--- config.mk ---
export PLATFORM = ihp-sg13g2
export DESIGN_NAME = ufm_read_arbiter
export DESIGN_NICKNAME = d
export VERILOG_FILES = /design/src/rtl/ufm_read_arbiter.sv
export SDC_FILE = /design/constraint.sdc
export NUM_CORES = 1
export LEC_CHECK = 0
export ABC_AREA = 1
export BUFFER_PORTS_ARGS = -buffer_cell sg13g2_buf_1
export CAP_MARGIN = 20
export CORE_MARGIN = 22
export CORE_UTILIZATION = 30
export CTS_CLUSTER_DIAMETER = 150
export DETAILED_ROUTE_END_ITERATION = 16
export PLACE_DENSITY = 0.53
export RECOVER_POWER = 50
export SETUP_SLACK_MARGIN = 0.05
export SYNTH_ARGS = -nofsm -noshare
export SYNTH_HDL_FRONTEND = slang
export SYNTH_SLANG_ARGS = --single-unit
--- constraint.sdc ---
create_clock -name clk -period 1.3 [get_ports clk]
set_clock_uncertainty 0.05 [all_clocks]
set_input_delay 0.325 -clock clk [delete_from_list [all_inputs] [get_ports clk]]
set_output_delay 0.325 -clock clk [all_outputs]
set_load 0.1 [all_outputs]
--- src/rtl/ufm_read_arbiter.sv ---
// Round-robin arbiter sharing the UFM page buffer's random-read port among N_REQ requesters,
// with flush sequencing, a mandatory gap cycle after every operation, and a read timeout.
//
// state | meaning
// IDLE  | serve a pending flush first, otherwise grant the next requester round-robin
// READ  | buf_read_en/buf_addr held until buf_rand_valid or the cycle budget runs out
// GAP   | one dead cycle; a stale buf_rand_valid echo from the buffer is ignored here
module ufm_read_arbiter #(
  parameter int N_REQ   = 2,
  parameter int ADDR_W  = 15,
  parameter int TIMEOUT = 4095
) (
  input  logic                    clk,
  input  logic                    rst,
  input  logic [N_REQ-1:0]        req_valid,
  input  logic [N_REQ*ADDR_W-1:0] req_addr,
  output logic [N_REQ-1:0]        req_ack,
  output logic [N_REQ-1:0]        req_err,
  output logic [7:0]              req_data,
  input  logic                    flush_req,
  output logic                    flush_ack,
  output logic [ADDR_W-1:0]       buf_addr,
  output logic                    buf_read_en,
  output logic                    buf_flush,
  input  logic [7:0]              buf_data,
  input  logic                    buf_rand_valid
);

  typedef enum logic [1:0] {IDLE, READ, GAP} state_t;

  localparam logic [11:0] TO_LAST = 12'(TIMEOUT - 1);

  state_t            state;
  logic [1:0]        rr;
  logic [1:0]        grant;
  logic [11:0]       cnt;
  logic [1:0]        pick;
  logic              found;
  logic [ADDR_W-1:0] pick_addr;
  logic [1:0]        next_rr;

  assign req_data = buf_data;

  // First pending requester at or after the rr pointer, wrapping.
  always_comb begin
    pick  = rr;
    found = 1'b0;
    for (int k = 0; k < N_REQ; k++) begin
      if (!found && req_valid[(int'(rr) + k) % N_REQ]) begin
        found = 1'b1;
        pick  = 2'((int'(rr) + k) % N_REQ);
      end
    end
  end

  assign pick_addr = req_addr[int'(pick)*ADDR_W +: ADDR_W];
  assign next_rr   = (int'(grant) == N_REQ - 1) ? 2'd0 : grant + 2'd1;

  always_ff @(posedge clk) begin
    if (rst) begin
      state       <= IDLE;
      req_ack     <= '0;
      req_err     <= '0;
      flush_ack   <= 1'b0;
      buf_flush   <= 1'b0;
      buf_read_en <= 1'b0;
      buf_addr    <= '0;
      rr          <= '0;
      grant       <= '0;
      cnt         <= '0;
    end else begin
      req_ack   <= '0;
      req_err   <= '0;
      flush_ack <= 1'b0;
      buf_flush <= 1'b0;
      case (state)
        IDLE: begin
          if (flush_req) begin
            flush_ack <= 1'b1;
            buf_flush <= 1'b1;
            state     <= GAP;
          end else if (found) begin
            grant       <= pick;
            buf_addr    <= pick_addr;
            buf_read_en <= 1'b1;
            cnt         <= '0;
            state       <= READ;
          end
        end
        READ: begin
          // A valid arriving on the last budget cycle still counts as a hit.
          if (buf_rand_valid) begin
            req_ack[grant] <= 1'b1;
            buf_read_en    <= 1'b0;
            rr             <= next_rr;
            state          <= GAP;
          end else if (cnt == TO_LAST) begin
            req_err[grant] <= 1'b1;
            buf_read_en    <= 1'b0;
            rr             <= next_rr;
            state          <= GAP;
          end else begin
            cnt <= cnt + 12'd1;
          end
        end
        GAP:     state <= IDLE;
        default: state <= IDLE;
      endcase
    end
  end

endmodule
==> flow_summary.html, run 1 <==
<table>
<tr><th>Metric</th><th>Value</th></tr>
<tr><th colspan="2">Critical path</th></tr>
<tr><td>Type of the worst setup path</td><td>flop to flop</td></tr>
<tr><td>Critical Path RT</td><td>1.35 ns</td></tr>
<tr><td>Cell family with most CP delay</td><td>simple AND/OR/NAND/NOR gates</td></tr>
<tr><td>Worst path arrival time</td><td>1.23 ns</td></tr>
<tr><td>Total buffers and inverters traversed by the critical path</td><td>3</td></tr>
<tr><td>Cells along the critical path</td><td>nor3_1, nor2b_1, inv_2, buf_8, buf_8, a21oi_1, o21ai_1, a21oi_1</td></tr>
<tr><td>CP startpoint</td><td>state[1]$_SDFFE_PP0P_</td></tr>
<tr><td>Biggest fanout along the worst timing path</td><td>8</td></tr>
<tr><td>Crit path capture type</td><td>flop</td></tr>
<tr><td>Critical R2R Launch</td><td>state[1]$_SDFFE_PP0P_</td></tr>
<tr><td>Critical path startpoint category</td><td>flop</td></tr>
<tr><td>Slowest stage cell, crit path</td><td>dfrbpq_1</td></tr>
<tr><td>Maximum single-stage delay on the critical path</td><td>0.21 ns</td></tr>
<tr><th colspan="2">Final layout</th></tr>
<tr><td>Share of final-layout standard cells stronger than drive strength 1</td><td>15.51%</td></tr>
<tr><td>Number of nets in the layout</td><td>418</td></tr>
<tr><td>End-of-flow core utilization</td><td>40.62%</td></tr>
<tr><td>Area growth from synthesis to layout</td><td>30.73%</td></tr>
<tr><td>Antenna diode count</td><td>0</td></tr>
<tr><th colspan="2">Global routing</th></tr>
<tr><td>Maximum number of pins on one net before global-route repair</td><td>9</td></tr>
<tr><td>Initial antenna violation count</td><td>0</td></tr>
<tr><td>Vias in the first global route</td><td>1870</td></tr>
<tr><td>Global router's overall resource usage</td><td>4.375%</td></tr>
<tr><td>Global-route congestion overflow total</td><td>0</td></tr>
<tr><td>First-pass GRT wire length</td><td>11300 um</td></tr>
<tr><th colspan="2">Routing</th></tr>
<tr><td>Length of routed Metal3 wiring</td><td>3627 um</td></tr>
<tr><td>Count of nets left with antenna violations after detail routing</td><td>0</td></tr>
<tr><td>Via count</td><td>1804</td></tr>
<tr><td>Routed wire length on Metal4</td><td>124 um</td></tr>
<tr><td>Vias per cell</td><td>4.824</td></tr>
<tr><td>DRC violation total after the first TritonRoute iteration</td><td>51</td></tr>
<tr><td>Length of routed wiring on Metal2</td><td>3514 um</td></tr>
<tr><td>Count of unresolved DRC violations after routing</td><td>0</td></tr>
<tr><td>Final routed wire length divided by cell count</td><td>19.43 um</td></tr>
<tr><td>Total wirelength of the detailed-routed design</td><td>7266 um</td></tr>
<tr><td>Detailed Routing Iterations Pass 1</td><td>4</td></tr>
<tr><th colspan="2">Hold path</th></tr>
<tr><td>Startpoint of the tightest hold check path</td><td>grant[1]$_SDFFE_PP0P_</td></tr>
<tr><td>Worst Hold Class</td><td>flop to flop</td></tr>
<tr><th colspan="2">Timing</th></tr>
<tr><td>Maximum achievable frequency</td><td>846.6 MHz</td></tr>
<tr><td>Final setup fails</td><td>0</td></tr>
<tr><td>Final clock period utilization by the worst path</td><td>90.86%</td></tr>
<tr><td>Unrepaired setup endpoints after global routing</td><td>true</td></tr>
<tr><td>Number of endpoints with negative hold slack in the final report</td><td>0</td></tr>
<tr><td>Aggregate negative setup slack</td><td>0 ns</td></tr>
<tr><td>Number of max-fanout violations in the final report</td><td>0</td></tr>
<tr><td>Minimum clock period</td><td>1.181 ns</td></tr>
<tr><td>Worst slew pin tran</td><td>0.4365 ns</td></tr>
<tr><td>Count of final max-slew check failures</td><td>0</td></tr>
<tr><td>Headroom to the max-slew limit</td><td>82.59%</td></tr>
<tr><th colspan="2">Clocking</th></tr>
<tr><td>Clock latency at the later pin of the worst-skew pair</td><td>0.23 ns</td></tr>
<tr><td>Clock tree from TritonCTS</td><td>built</td></tr>
<tr><td>Cell chosen for the clock root</td><td>buf_4</td></tr>
<tr><td>Count of hold buffers inserted by post-cts repair</td><td>0</td></tr>
<tr><td>Clk pin slew, worst setup/hold paths</td><td>0.04 ns</td></tr>
<tr><td>Sinks on Clock Net</td><td>38</td></tr>
<tr><td>H-tree depth</td><td>3</td></tr>
<tr><td>Maximum buffer depth of the clock tree</td><td>2</td></tr>
<tr><td>Number of CTS-inserted buffers</td><td>9</td></tr>
<tr><th colspan="2">Place</th></tr>
<tr><td>Global placement routability congestion</td><td>0.5543</td></tr>
<tr><td>Estimated wirelength of the detail-placed design</td><td>5818 um</td></tr>
<tr><td>Count of input and output buffers</td><td>57</td></tr>
<tr><th colspan="2">Pwr</th></tr>
<tr><td>Lkg Pwr</td><td>436.7 nW</td></tr>
<tr><td>Pwr/cell area</td><td>550.9 nW/um^2</td></tr>
<tr><td>Peak supply drop</td><td>3830 uV</td></tr>
<tr><th colspan="2">Floorplanning</th></tr>
<tr><td>Initial standard-cell utilization of the core</td><td>31.07%</td></tr>
<tr><td>I/O pin cnt</td><td>74</td></tr>
<tr><td>Area of the die</td><td>23500 um^2</td></tr>
<tr><td>Width of the die</td><td>153.3 um</td></tr>
<tr><td>Cell row count</td><td>28</td></tr>
<tr><td>Well-tap cell count</td><td>0</td></tr>
<tr><td>Vert. Die Dim</td><td>153.3 um</td></tr>
<tr><td>Core footprint</td><td>11530 um^2</td></tr>
<tr><th colspan="2">Yosys</th></tr>
<tr><td>Cell Area, Synth</td><td>3583 um^2</td></tr>
<tr><td>Flip-flop and latch count after synthesis</td><td>38</td></tr>
<tr><td>Post-synthesis area per instance</td><td>14.22 um^2</td></tr>
<tr><td>Top_reg_cell synth</td><td>dfrbpq_1</td></tr>
<tr><td>Synthesized netlist cell count</td><td>252</td></tr>
<tr><td>Area leader, netlist</td><td>dfrbpq_1</td></tr>
<tr><td>Top-area cell type share of the netlist area</td><td>51.95%</td></tr>
<tr><td>Number of warnings printed during yosys synthesis</td><td>1</td></tr>
<tr><td>Most numerous cell in the Yosys netlist</td><td>nand2_1</td></tr>
<tr><td>Seq/Total Area, Yosys</td><td>51.95%</td></tr>
<tr><td>Number of different library cells in the post-synthesis netlist</td><td>21</td></tr>
<tr><td>Top post-synthesis cells by area</td><td>dfrbpq_1 (52%), a21oi_1 (9.9%), nand2_1 (8.9%)</td></tr>
<tr><td>Top post-synthesis cells by count</td><td>nand2_1 (44), a21oi_1 (39), dfrbpq_1 (38), inv_1 (32), o21ai_1 (21)</td></tr>
<tr><th colspan="2">Job</th></tr>
<tr><td>Max-cap violations</td><td>0</td></tr>
<tr><th colspan="2">Status</th></tr>
<tr><td>Result of the run</td><td>complete, no violations</td></tr>
</table>
-- sequential cells by signal (all words and copies together), names as in the netlist --
signal and cells:
rr 1, req_ack 2, buf_flush 1, buf_addr 15, state 2, grant 2
cnt 12, req_err 2, buf_read_en 1
-- layout by cell type, fill, tap and decap left out --
cell	netlist	final
a21oi_1	39	38
a21oi_2	1	2
and2_1	1	1
and3_1	2	2
buf_1	16	80
buf_2	2	7
buf_4	0	10
buf_8	1	5
dfrbpq_1	38	27
dfrbpq_2	0	11
inv_1	32	32
inv_2	1	3
nand2_1	44	36
nand2_2	4	12
nand2b_1	2	2
nand3_1	9	9
nor2_1	20	16
nor2_2	4	8
nor2b_1	5	5
nor3_1	7	7
nor4_1	2	2
o21ai_1	21	21
tiehi	1	38
-- path summary, 6_finish.rpt --
| kind | to | slack [ns] | depth (start not counted) |
|---|---|---|---|
| min | req_ack[0]$_SDFF_PP0_ | 0.22 | 1 |
| max | buf_addr[3]$_SDFFE_PP0P_ | 0.12 | 8 |
| max reg2reg | buf_addr[3]$_SDFFE_PP0P_ | 0.12 | 8 |
| min reg2reg | req_ack[0]$_SDFF_PP0_ | 0.22 | 1 |
-- cell families (layout without fill, tap and decap cells) --
logic type	count (synthesis)	after routing	synth area share [%]
AO/OA/AOI/OAI	61	61	15.59
other	1	38	0.2025
flip-flops	38	38	51.95
buffers and inverters	52	137	9.468
AND/OR/NAND/NOR	100	100	22.78
-- report_power, final --
group	internal (mW)	total (mW)	switching (mW)
clock	0.258	0.522	0.264
combinational	0.114	0.396	0.283
sequential	1.64	1.66	0.0174
total	2.02	2.58	0.564
-- area by class of cell --
cell class	count	area (um^2)
flip-flops and latches	38	1882
tie cells	38	275.8
clock inverters	2	10.89
fillers	780	6848
repair buffers	93	776.6
clock buffers	9	130.6
inverters	33	185.1
multi-input cells	161	1424
-- metrics by stage --
| step | cells | instance area [um^2] | power, mW | hold slack [ns] | setup WS [ns] |
|---|---|---|---|---|---|
| global route | 374 | 4685 | 2.689 | 0.1991 | 0.02003 |
| floorplan | 289 | 3852 | 1.992 | 0.1963 | 0.06482 |
| detailed placement | 352 | 4425 | 2.078 | 0.2081 | -0.04937 |
| CTS | 363 | 4567 | 2.611 | 0.1947 | 0.08027 |
| finish | 374 | 4685 | 2.581 | 0.2182 | 0.1188 |
| global placement | 352 | 4425 | 2.076 | 0.2048 | -0.02642 |
-- metal layers --
layer	up-vias	global-route usage [%]	share of wire [%]
Metal5	-	0	0
Metal4	0	0	1.7
Metal3	22	7.599	50
Metal2	744	10.17	48
Metal1	1038	-	-
-- what timing repair did --
item | CTS | global route
setup endpoints to repair | 0 | 20
gates resized for setup | 0 | 27
setup buffers | 0 | 11
Note: power is estimated with default switching activity, not from simulation.
==> run 2: changes to the inputs <==
--- a/config.mk
+++ b/config.mk
@@ -14,6 +14,7 @@
 export DETAILED_ROUTE_END_ITERATION = 16
 export PLACE_DENSITY = 0.53
 export RECOVER_POWER = 50
+export REMOVE_ABC_BUFFERS = 1
 export SETUP_SLACK_MARGIN = 0.05
 export SYNTH_ARGS = -nofsm -noshare
 export SYNTH_HDL_FRONTEND = slang
==> flow_summary.html, run 2 (synthesized netlist as in run 1, its figures left out) <==
<table>
<tr><th>Metric</th><th>Value</th></tr>
<tr><th colspan="2">Place</th></tr>
<tr><td>Estimated wirelength of the detail-placed design</td><td>5859 um (was 5818 um)</td></tr>
<tr><td>Count of input and output buffers</td><td>57 (unchanged)</td></tr>
<tr><td>Placement-stage worst setup slack</td><td>0.01092 ns (was -0.04937 ns)</td></tr>
<tr><td>Area after detailed placement</td><td>4375 um^2 (was 4425 um^2)</td></tr>
<tr><td>Global placement routability congestion</td><td>0.5452 (was 0.5543)</td></tr>
<tr><th colspan="2">Routing</th></tr>
<tr><td>DRC violation total after the first TritonRoute iteration</td><td>63 (was 51)</td></tr>
<tr><td>Detailed Routing Iterations Pass 1</td><td>4 (unchanged)</td></tr>
<tr><td>Count of nets left with antenna violations after detail routing</td><td>0 (unchanged)</td></tr>
<tr><td>Routed wire length on Metal4</td><td>29 um (was 124 um)</td></tr>
<tr><td>Length of routed wiring on Metal2</td><td>3497 um (was 3514 um)</td></tr>
<tr><td>Length of routed Metal3 wiring</td><td>3554 um (was 3627 um)</td></tr>
<tr><td>Count of unresolved DRC violations after routing</td><td>0 (unchanged)</td></tr>
<tr><td>Via count</td><td>1792 (was 1804)</td></tr>
<tr><td>Final routed wire length divided by cell count</td><td>19.24 um (was 19.43 um)</td></tr>
<tr><td>Total wirelength of the detailed-routed design</td><td>7081 um (was 7266 um)</td></tr>
<tr><td>Vias per cell</td><td>4.870 (was 4.824)</td></tr>
<tr><td>Top routing layer used</td><td>Metal4 (unchanged)</td></tr>
<tr><th colspan="2">Timing</th></tr>
<tr><td>Number of max-fanout violations in the final report</td><td>0 (unchanged)</td></tr>
<tr><td>Maximum achievable frequency</td><td>868.5 MHz (was 846.6 MHz)</td></tr>
<tr><td>Worst slew pin tran</td><td>0.4411 ns (was 0.4365 ns)</td></tr>
<tr><td>Hold WS</td><td>0.2110 ns (was 0.2182 ns)</td></tr>
<tr><td>Slack of the critical path</td><td>0.1486 ns (was 0.1188 ns)</td></tr>
<tr><td>Minimum clock period</td><td>1.151 ns (was 1.181 ns)</td></tr>
<tr><td>Number of endpoints with negative hold slack in the final report</td><td>0 (unchanged)</td></tr>
<tr><td>Headroom to the max-slew limit</td><td>82.41% (was 82.59%)</td></tr>
<tr><td>Count of final max-slew check failures</td><td>0 (unchanged)</td></tr>
<tr><td>Final setup fails</td><td>0 (unchanged)</td></tr>
<tr><td>Unrepaired setup endpoints after global routing</td><td>false (was true)</td></tr>
<tr><td>Final clock period utilization by the worst path</td><td>88.57% (was 90.86%)</td></tr>
<tr><th colspan="2">Final layout</th></tr>
<tr><td>Number of nets in the layout</td><td>412 (was 418)</td></tr>
<tr><td>Most common cell after layout, fill and taps aside</td><td>buf_1 (unchanged)</td></tr>
<tr><td>Final instance area</td><td>4561 um^2 (was 4685 um^2)</td></tr>
<tr><td>Largest registers</td><td>buf_addr x15, cnt x12 (unchanged)</td></tr>
<tr><td>Antenna diode count</td><td>0 (unchanged)</td></tr>
<tr><td>Largest register FFs</td><td>15 (unchanged)</td></tr>
<tr><td>Biggest register</td><td>buf_addr (unchanged)</td></tr>
<tr><td>Share of final-layout standard cells stronger than drive strength 1</td><td>10.87% (was 15.51%)</td></tr>
<tr><td>Area growth from synthesis to layout</td><td>27.29% (was 30.73%)</td></tr>
<tr><td>Top library cells by usage in the layout, fill and taps aside</td><td>buf_1 (75), nand2_1 (42), a21oi_1 (39), tiehi (38), inv_1 (33) (was buf_1 (80), a21oi_1 (38), tiehi (38), nand2_1 (36), inv_1 (32))</td></tr>
<tr><th colspan="2">Floorplanning</th></tr>
<tr><td>Vert. Die Dim</td><td>153.3 um (unchanged)</td></tr>
<tr><td>Cell row count</td><td>28 (unchanged)</td></tr>
<tr><td>Area of the die</td><td>23500 um^2 (unchanged)</td></tr>
<tr><td>Well-tap cell count</td><td>0 (unchanged)</td></tr>
<tr><td>I/O pin cnt</td><td>74 (unchanged)</td></tr>
<tr><td>Width of the die</td><td>153.3 um (unchanged)</td></tr>
<tr><td>Core footprint</td><td>11530 um^2 (unchanged)</td></tr>
<tr><td>Initial standard-cell utilization of the core</td><td>31.07% (unchanged)</td></tr>
<tr><th colspan="2">Pwr</th></tr>
<tr><td>Net Switching</td><td>557.7 uW (was 564.1 uW)</td></tr>
<tr><td>Switching fraction of total power</td><td>21.77% (was 21.86%)</td></tr>
<tr><td>Clock share of power</td><td>20.4% (was 20.2%)</td></tr>
<tr><td>Peak supply drop</td><td>4635 uV (was 3830 uV)</td></tr>
<tr><td>Portion of total power attributed to combinational logic</td><td>14.8% (was 15.4%)</td></tr>
<tr><td>Lkg Pwr</td><td>441.2 nW (was 436.7 nW)</td></tr>
<tr><td>Total chip power</td><td>2.561 mW (was 2.581 mW)</td></tr>
<tr><td>Sequential share of power</td><td>64.8% (was 64.4%)</td></tr>
<tr><td>Internal power</td><td>2.003 mW (was 2.016 mW)</td></tr>
<tr><td>Pwr/cell area</td><td>561.5 nW/um^2 (was 550.9 nW/um^2)</td></tr>
<tr><th colspan="2">Global routing</th></tr>
<tr><td>Vias in the first global route</td><td>1862 (was 1870)</td></tr>
<tr><td>Maximum number of pins on one net before global-route repair</td><td>9 (unchanged)</td></tr>
<tr><td>First-pass GRT wire length</td><td>10770 um (was 11300 um)</td></tr>
<tr><td>Global router's overall resource usage</td><td>4.210% (was 4.375%)</td></tr>
<tr><td>Initial antenna violation count</td><td>0 (unchanged)</td></tr>
<tr><td>Global-route congestion overflow total</td><td>0 (unchanged)</td></tr>
<tr><th colspan="2">Critical path</th></tr>
<tr><td>Type of the worst setup path</td><td>flop to output pin (was flop to flop)</td></tr>
<tr><td>Slowest stage cell, crit path</td><td>buf_1 (was dfrbpq_1)</td></tr>
<tr><td>Cells along the critical path</td><td>buf_1 (was nor3_1, nor2b_1, inv_2, buf_8, buf_8, a21oi_1, o21ai_1, a21oi_1)</td></tr>
<tr><td>Worst reg2reg endpoint</td><td>cnt[8]$_SDFFE_PP0P_ (was buf_addr[3]$_SDFFE_PP0P_)</td></tr>
<tr><td>Maximum single-stage delay on the critical path</td><td>0.35 ns (was 0.21 ns)</td></tr>
<tr><td>Critical Path RT</td><td>0.93 ns (was 1.35 ns)</td></tr>
<tr><td>Worst path arrival time</td><td>0.78 ns (was 1.23 ns)</td></tr>
<tr><td>Flop-to-flop setup slack</td><td>0.16 ns (was 0.12 ns)</td></tr>
<tr><td>Cell family with most CP delay</td><td>buffers and inverters (was simple AND/OR/NAND/NOR gates)</td></tr>
<tr><td>Crit path capture type</td><td>output pin (was flop)</td></tr>
<tr><td>Count of cells along the worst register-to-register path</td><td>10 (was 8)</td></tr>
<tr><td>Critical R2R Launch</td><td>cnt[0]$_SDFFE_PP0P_ (was state[1]$_SDFFE_PP0P_)</td></tr>
<tr><td>Total buffers and inverters traversed by the critical path</td><td>1 (was 3)</td></tr>
<tr><td>Biggest fanout along the worst timing path</td><td>2 (was 8)</td></tr>
<tr><td>Critical path startpoint category</td><td>flop (unchanged)</td></tr>
<tr><th colspan="2">Clocking</th></tr>
<tr><td>Maximum buffer depth of the clock tree</td><td>2 (unchanged)</td></tr>
<tr><td>Clock latency at the later pin of the worst-skew pair</td><td>0.23 ns (about the same)</td></tr>
<tr><td>Number of CTS-inserted buffers</td><td>9 (unchanged)</td></tr>
<tr><td>Cell chosen for the clock root</td><td>buf_4 (unchanged)</td></tr>
<tr><td>Clk pin slew, worst setup/hold paths</td><td>0.04 ns (about the same)</td></tr>
<tr><td>Clock tree from TritonCTS</td><td>built (unchanged)</td></tr>
<tr><td>H-tree depth</td><td>3 (unchanged)</td></tr>
<tr><td>Sinks on Clock Net</td><td>38 (unchanged)</td></tr>
<tr><th colspan="2">Hold path</th></tr>
<tr><td>WHS Endpoint</td><td>buf_flush$_SDFF_PP0_ (was req_ack[0]$_SDFF_PP0_)</td></tr>
<tr><td>Worst Hold Class</td><td>primary input to flop (was flop to flop)</td></tr>
<tr><td>Startpoint of the tightest hold check path</td><td>flush_req (was grant[1]$_SDFFE_PP0P_)</td></tr>
<tr><td>Number of cells traversed by the worst hold path</td><td>3 (was 1)</td></tr>
<tr><th colspan="2">Status</th></tr>
<tr><td>Result of the run</td><td>complete, no violations (unchanged)</td></tr>
<tr><th colspan="2">Job</th></tr>
<tr><td>Max-cap violations</td><td>0 (unchanged)</td></tr>
</table>
run 2: cell types whose count changed in the layout (fill, tap and decap cells not counted), moves of 2 or more:
cell	before	now
dfrbpq_1	27	31
nand2_1	36	42
buf_1	80	75
buf_8	5	3
nand2_2	12	6
dfrbpq_2	11	7
nor2_1	16	21
nor2_2	8	3
run 2: timing repair:
| item | in CTS | in global routing |
|---|---|---|
| hold buffers | 0 | 0 |
| setup buffers | 0 | 5 |
| endpoints found under the setup margin | 0 | 13 |
| gates resized for setup | 0 | 13 |
run 2: how the worst max path moves through the flow:
stage / end / slack [ns] / cells past startpoint / start
finish: buf_addr[5] / 0.15 / 1 / buf_addr[5]$_SDFFE_PP0P_
global route: cnt[1]$_SDFFE_PP0P_ / 0.03 / 10 / cnt[0]$_SDFFE_PP0P_
CTS: cnt[5]$_SDFFE_PP0P_ / 0.08 / 9 / cnt[0]$_SDFFE_PP0P_
detailed placement: cnt[0]$_SDFFE_PP0P_ / 0.01 / 9 / flush_req
global placement: buf_addr[6]$_SDFFE_PP0P_ / 0.007 / 8 / flush_req
floorplan: cnt[0]$_SDFFE_PP0P_ / -0.008 / 7 / flush_req
run 2: layer usage:
layer / global-route usage (%) / vias to the layer above
Metal5: 0 / -
Metal4: 0 / 0
Metal3: 7.747 / 6
Metal2: 9.218 / 758
Metal1: - / 1028
run 2: cell type report:
| cell class | count | area, um^2 |
|---|---|---|
| flip-flops and latches | 38 | 1874 |
| inverters | 33 | 183.3 |
| clock buffers | 9 | 130.6 |
| clock inverters | 2 | 10.89 |
| multi-input cells | 161 | 1379 |
| fillers | 785 | 6971 |
| repair buffers | 87 | 707.6 |
| tie cells | 38 | 275.8 |
run 2: per-stage QoR:
| stage | utilization, % | std cells | TNS (ns) |
|---|---|---|---|
| CTS | 39.16 | 363 | 0 |
| global route | 39.55 | 368 | 0 |
| floorplan | - | 270 | -0.03233 |
| finish | 39.55 | 368 | 0 |
| detailed placement | 37.93 | 352 | 0 |
| global placement | 37.93 | 352 | 0 |
run 2: power by group through the flow:
stage	Clock, mW	Combinational [mW]	Sequential [mW]
after floorplan	0	0.106	1.82
after global routing	0.595	0.409	1.66
final	0.522	0.378	1.66
after detailed placement	0	0.377	1.68
after global placement	0	0.378	1.68
after CTS	0.551	0.378	1.66
==> run 3: changes to the inputs <==
--- a/config.mk
+++ b/config.mk
@@ -8,11 +8,13 @@
 export ABC_AREA = 1
 export BUFFER_PORTS_ARGS = -buffer_cell sg13g2_buf_1
 export CAP_MARGIN = 20
+export CELL_PAD_IN_SITES_DETAIL_PLACEMENT = 0
+export CELL_PAD_IN_SITES_GLOBAL_PLACEMENT = 2
 export CORE_MARGIN = 22
 export CORE_UTILIZATION = 30
 export CTS_CLUSTER_DIAMETER = 150
 export DETAILED_ROUTE_END_ITERATION = 16
-export PLACE_DENSITY = 0.53
+export PLACE_DENSITY = 0.8
 export RECOVER_POWER = 50
 export REMOVE_ABC_BUFFERS = 1
 export SETUP_SLACK_MARGIN = 0.05
==> flow_summary.html, run 3 (synthesized netlist as in run 1, its figures left out) <==
<table>
<tr><th>Metric</th><th>Value</th></tr>
<tr><th colspan="2">Floorplanning</th></tr>
<tr><td>Core footprint</td><td>11530 um^2 (unchanged)</td></tr>
<tr><td>Initial standard-cell utilization of the core</td><td>31.07% (unchanged)</td></tr>
<tr><td>Width of the die</td><td>153.3 um (unchanged)</td></tr>
<tr><td>Area of the die</td><td>23500 um^2 (unchanged)</td></tr>
<tr><td>Well-tap cell count</td><td>0 (unchanged)</td></tr>
<tr><td>Vert. Die Dim</td><td>153.3 um (unchanged)</td></tr>
<tr><td>I/O pin cnt</td><td>74 (unchanged)</td></tr>
<tr><td>Cell row count</td><td>28 (unchanged)</td></tr>
<tr><th colspan="2">Timing</th></tr>
<tr><td>Headroom to the max-slew limit</td><td>82.36% (was 82.41%)</td></tr>
<tr><td>Count of final max-slew check failures</td><td>0 (unchanged)</td></tr>
<tr><td>Minimum clock period</td><td>1.159 ns (was 1.151 ns)</td></tr>
<tr><td>Worst slew pin tran</td><td>0.4423 ns (was 0.4411 ns)</td></tr>
<tr><td>Unrepaired setup endpoints after global routing</td><td>false (unchanged)</td></tr>
<tr><td>Aggregate negative setup slack</td><td>0 ns (unchanged)</td></tr>
<tr><td>Number of endpoints with negative hold slack in the final report</td><td>0 (unchanged)</td></tr>
<tr><td>Maximum achievable frequency</td><td>863.0 MHz (was 868.5 MHz)</td></tr>
<tr><td>Number of max-fanout violations in the final report</td><td>0 (unchanged)</td></tr>
<tr><td>Final setup fails</td><td>0 (unchanged)</td></tr>
<tr><td>Final clock period utilization by the worst path</td><td>89.13% (was 88.57%)</td></tr>
<tr><th colspan="2">Pwr</th></tr>
<tr><td>Portion of total power attributed to combinational logic</td><td>14.4% (was 14.8%)</td></tr>
<tr><td>Internal power</td><td>1.995 mW (was 2.003 mW)</td></tr>
<tr><td>Clock share of power</td><td>20.9% (was 20.4%)</td></tr>
<tr><td>Switching fraction of total power</td><td>22.18% (was 21.77%)</td></tr>
<tr><td>Lkg Pwr</td><td>438.6 nW (was 441.2 nW)</td></tr>
<tr><td>Sequential share of power</td><td>64.8% (about the same)</td></tr>
<tr><td>Total chip power</td><td>2.564 mW (was 2.561 mW)</td></tr>
<tr><td>Peak supply drop</td><td>5649 uV (was 4635 uV)</td></tr>
<tr><td>Net Switching</td><td>568.7 uW (was 557.7 uW)</td></tr>
<tr><td>Pwr/cell area</td><td>563.6 nW/um^2 (was 561.5 nW/um^2)</td></tr>
<tr><th colspan="2">Critical path</th></tr>
<tr><td>Biggest fanout along the worst timing path</td><td>2 (unchanged)</td></tr>
<tr><td>Slowest stage cell, crit path</td><td>buf_1 (unchanged)</td></tr>
<tr><td>Worst path arrival time</td><td>0.78 ns (about the same)</td></tr>
<tr><td>Total buffers and inverters traversed by the critical path</td><td>1 (unchanged)</td></tr>
<tr><td>Critical Path RT</td><td>0.93 ns (about the same)</td></tr>
<tr><td>Type of the worst setup path</td><td>flop to output pin (unchanged)</td></tr>
<tr><td>Cell family with most CP delay</td><td>buffers and inverters (unchanged)</td></tr>
<tr><td>Maximum single-stage delay on the critical path</td><td>0.36 ns (was 0.35 ns)</td></tr>
<tr><td>Critical path startpoint category</td><td>flop (unchanged)</td></tr>
<tr><td>Crit path capture type</td><td>output pin (unchanged)</td></tr>
<tr><td>Cells along the critical path</td><td>buf_1 (unchanged)</td></tr>
<tr><th colspan="2">Final layout</th></tr>
<tr><td>Fillcell total</td><td>796 (was 785)</td></tr>
<tr><td>Largest register FFs</td><td>15 (unchanged)</td></tr>
<tr><td>Number of nets in the layout</td><td>413 (was 412)</td></tr>
<tr><td>Antenna diode count</td><td>0 (unchanged)</td></tr>
<tr><td>Final instance area</td><td>4549 um^2 (was 4561 um^2)</td></tr>
<tr><td>Biggest register</td><td>buf_addr (unchanged)</td></tr>
<tr><td>Share of final-layout standard cells stronger than drive strength 1</td><td>10.57% (was 10.87%)</td></tr>
<tr><td>Area growth from synthesis to layout</td><td>26.94% (was 27.29%)</td></tr>
<tr><td>Top library cells by usage in the layout, fill and taps aside</td><td>buf_1 (79), nand2_1 (42), a21oi_1 (39), tiehi (38) (was buf_1 (75), nand2_1 (42), a21oi_1 (39), tiehi (38), inv_1 (33))</td></tr>
<tr><td>Largest registers</td><td>buf_addr x15, cnt x12 (unchanged)</td></tr>
<tr><td>Number of cells in the finished layout apart from fillers</td><td>369 (was 368)</td></tr>
<tr><td>Most common cell after layout, fill and taps aside</td><td>buf_1 (unchanged)</td></tr>
<tr><td>End-of-flow core utilization</td><td>39.44% (was 39.55%)</td></tr>
<tr><th colspan="2">Routing</th></tr>
<tr><td>Vias per cell</td><td>4.816 (was 4.870)</td></tr>
<tr><td>Via count</td><td>1777 (was 1792)</td></tr>
<tr><td>DRC violation total after the first TritonRoute iteration</td><td>47 (was 63)</td></tr>
<tr><td>Count of nets left with antenna violations after detail routing</td><td>0 (unchanged)</td></tr>
<tr><td>Final routed wire length divided by cell count</td><td>19.58 um (was 19.24 um)</td></tr>
<tr><td>Total wirelength of the detailed-routed design</td><td>7224 um (was 7081 um)</td></tr>
<tr><td>Count of unresolved DRC violations after routing</td><td>0 (unchanged)</td></tr>
<tr><td>Detailed Routing Iterations Pass 1</td><td>4 (unchanged)</td></tr>
<tr><th colspan="2">Clocking</th></tr>
<tr><td>Clock latency at the later pin of the worst-skew pair</td><td>0.23 ns (about the same)</td></tr>
<tr><td>Clk pin slew, worst setup/hold paths</td><td>0.04 ns (about the same)</td></tr>
<tr><td>Number of CTS-inserted buffers</td><td>9 (unchanged)</td></tr>
<tr><td>Cell chosen for the clock root</td><td>buf_4 (unchanged)</td></tr>
<tr><td>Clock tree from TritonCTS</td><td>built (unchanged)</td></tr>
<tr><td>Count of hold buffers inserted by post-cts repair</td><td>0 (unchanged)</td></tr>
<tr><td>H-tree depth</td><td>3 (unchanged)</td></tr>
<tr><td>Sinks on Clock Net</td><td>38 (unchanged)</td></tr>
<tr><td>Maximum buffer depth of the clock tree</td><td>2 (unchanged)</td></tr>
<tr><th colspan="2">Place</th></tr>
<tr><td>Estimated wirelength of the detail-placed design</td><td>5930 um (was 5859 um)</td></tr>
<tr><td>Global placement routability congestion</td><td>0.5171 (was 0.5452)</td></tr>
<tr><td>Area after detailed placement</td><td>4373 um^2 (was 4375 um^2)</td></tr>
<tr><td>Total instance count after detailed placement</td><td>353 (was 352)</td></tr>
<tr><td>Count of input and output buffers</td><td>57 (unchanged)</td></tr>
<tr><th colspan="2">Global routing</th></tr>
<tr><td>Maximum number of pins on one net before global-route repair</td><td>9 (unchanged)</td></tr>
<tr><td>Global router's overall resource usage</td><td>4.489% (was 4.210%)</td></tr>
<tr><td>Vias in the first global route</td><td>1949 (was 1862)</td></tr>
<tr><td>Global-route congestion overflow total</td><td>0 (unchanged)</td></tr>
<tr><td>Initial antenna violation count</td><td>0 (unchanged)</td></tr>
<tr><td>First-pass GRT wire length</td><td>11650 um (was 10770 um)</td></tr>
<tr><th colspan="2">Job</th></tr>
<tr><td>Max-cap violations</td><td>0 (unchanged)</td></tr>
<tr><th colspan="2">Status</th></tr>
<tr><td>Result of the run</td><td>complete, no violations (unchanged)</td></tr>
<tr><th colspan="2">Hold path</th></tr>
<tr><td>Worst Hold Class</td><td>primary input to flop (unchanged)</td></tr>
</table>
run 3: layer usage:
metal / track usage (%) / wire (um) / part of all wire [%]
Metal5: 0 / 0 / 0
Metal4: 0 / 2 / 0.028
Metal2: 11.95 / 4294 / 59
Metal3: 6.649 / 2926 / 41
run 3: power groups by stage:
stage / clock network (mW) / logic [mW] / registers (mW)
after global routing: 0.611 / 0.408 / 1.66
after detailed placement: 0 / 0.377 / 1.68
after floorplan: 0 / 0.106 / 1.82
after global placement: 0 / 0.377 / 1.68
after CTS: 0.571 / 0.378 / 1.66
final: 0.536 / 0.368 / 1.66
run 3: per-stage QoR:
step	hold WS, ns	setup slack (ns)
after floorplan	0.1963	-0.007917
after global placement	0.2088	0.02677
after detailed placement	0.2094	-0.03630
after CTS	0.1930	0.1021
after global routing	0.2265	0.04540
final	0.2148	0.1413
run 3: final timing paths:
path | from | end | slack [ns] | cells past startpoint
worst max register to register | cnt[7]$_SDFFE_PP0P_ | req_err[0]$_SDFF_PP0_ | 0.17 | 7
worst min-delay path | flush_req | buf_flush$_SDFF_PP0_ | 0.21 | 3
worst min register to register | grant[1]$_SDFFE_PP0P_ | req_ack[0]$_SDFF_PP0_ | 0.22 | 1
worst max-delay path | buf_addr[13]$_SDFFE_PP0P_ | buf_addr[13] | 0.14 | 1
run 3: timing repair:
action	in CTS	in global routing
resized for setup	0	14
endpoints found under the setup margin	0	22
setup buffers	0	5
run 3: layout make-up:
| type | count | area (um^2) | share of cell area [%] |
|---|---|---|---|
| timing repair buffer | 88 | 680.4 | 14.96 |
| multi-input combinational | 161 | 1397 | 30.71 |
| inverter | 33 | 183.3 | 4.029 |
| sequential | 38 | 1871 | 41.12 |
| tie | 38 | 275.8 | 6.063 |
| clock inverter | 2 | 10.89 | 0.2393 |
| clock buffer | 9 | 130.6 | 2.872 |
run 3: tightest hold or removal path: cells and delay by family:
kind                   cells  cell delay [ns]
and+or+nand+nor            2             0.07
buffers and inverters      1             0.06
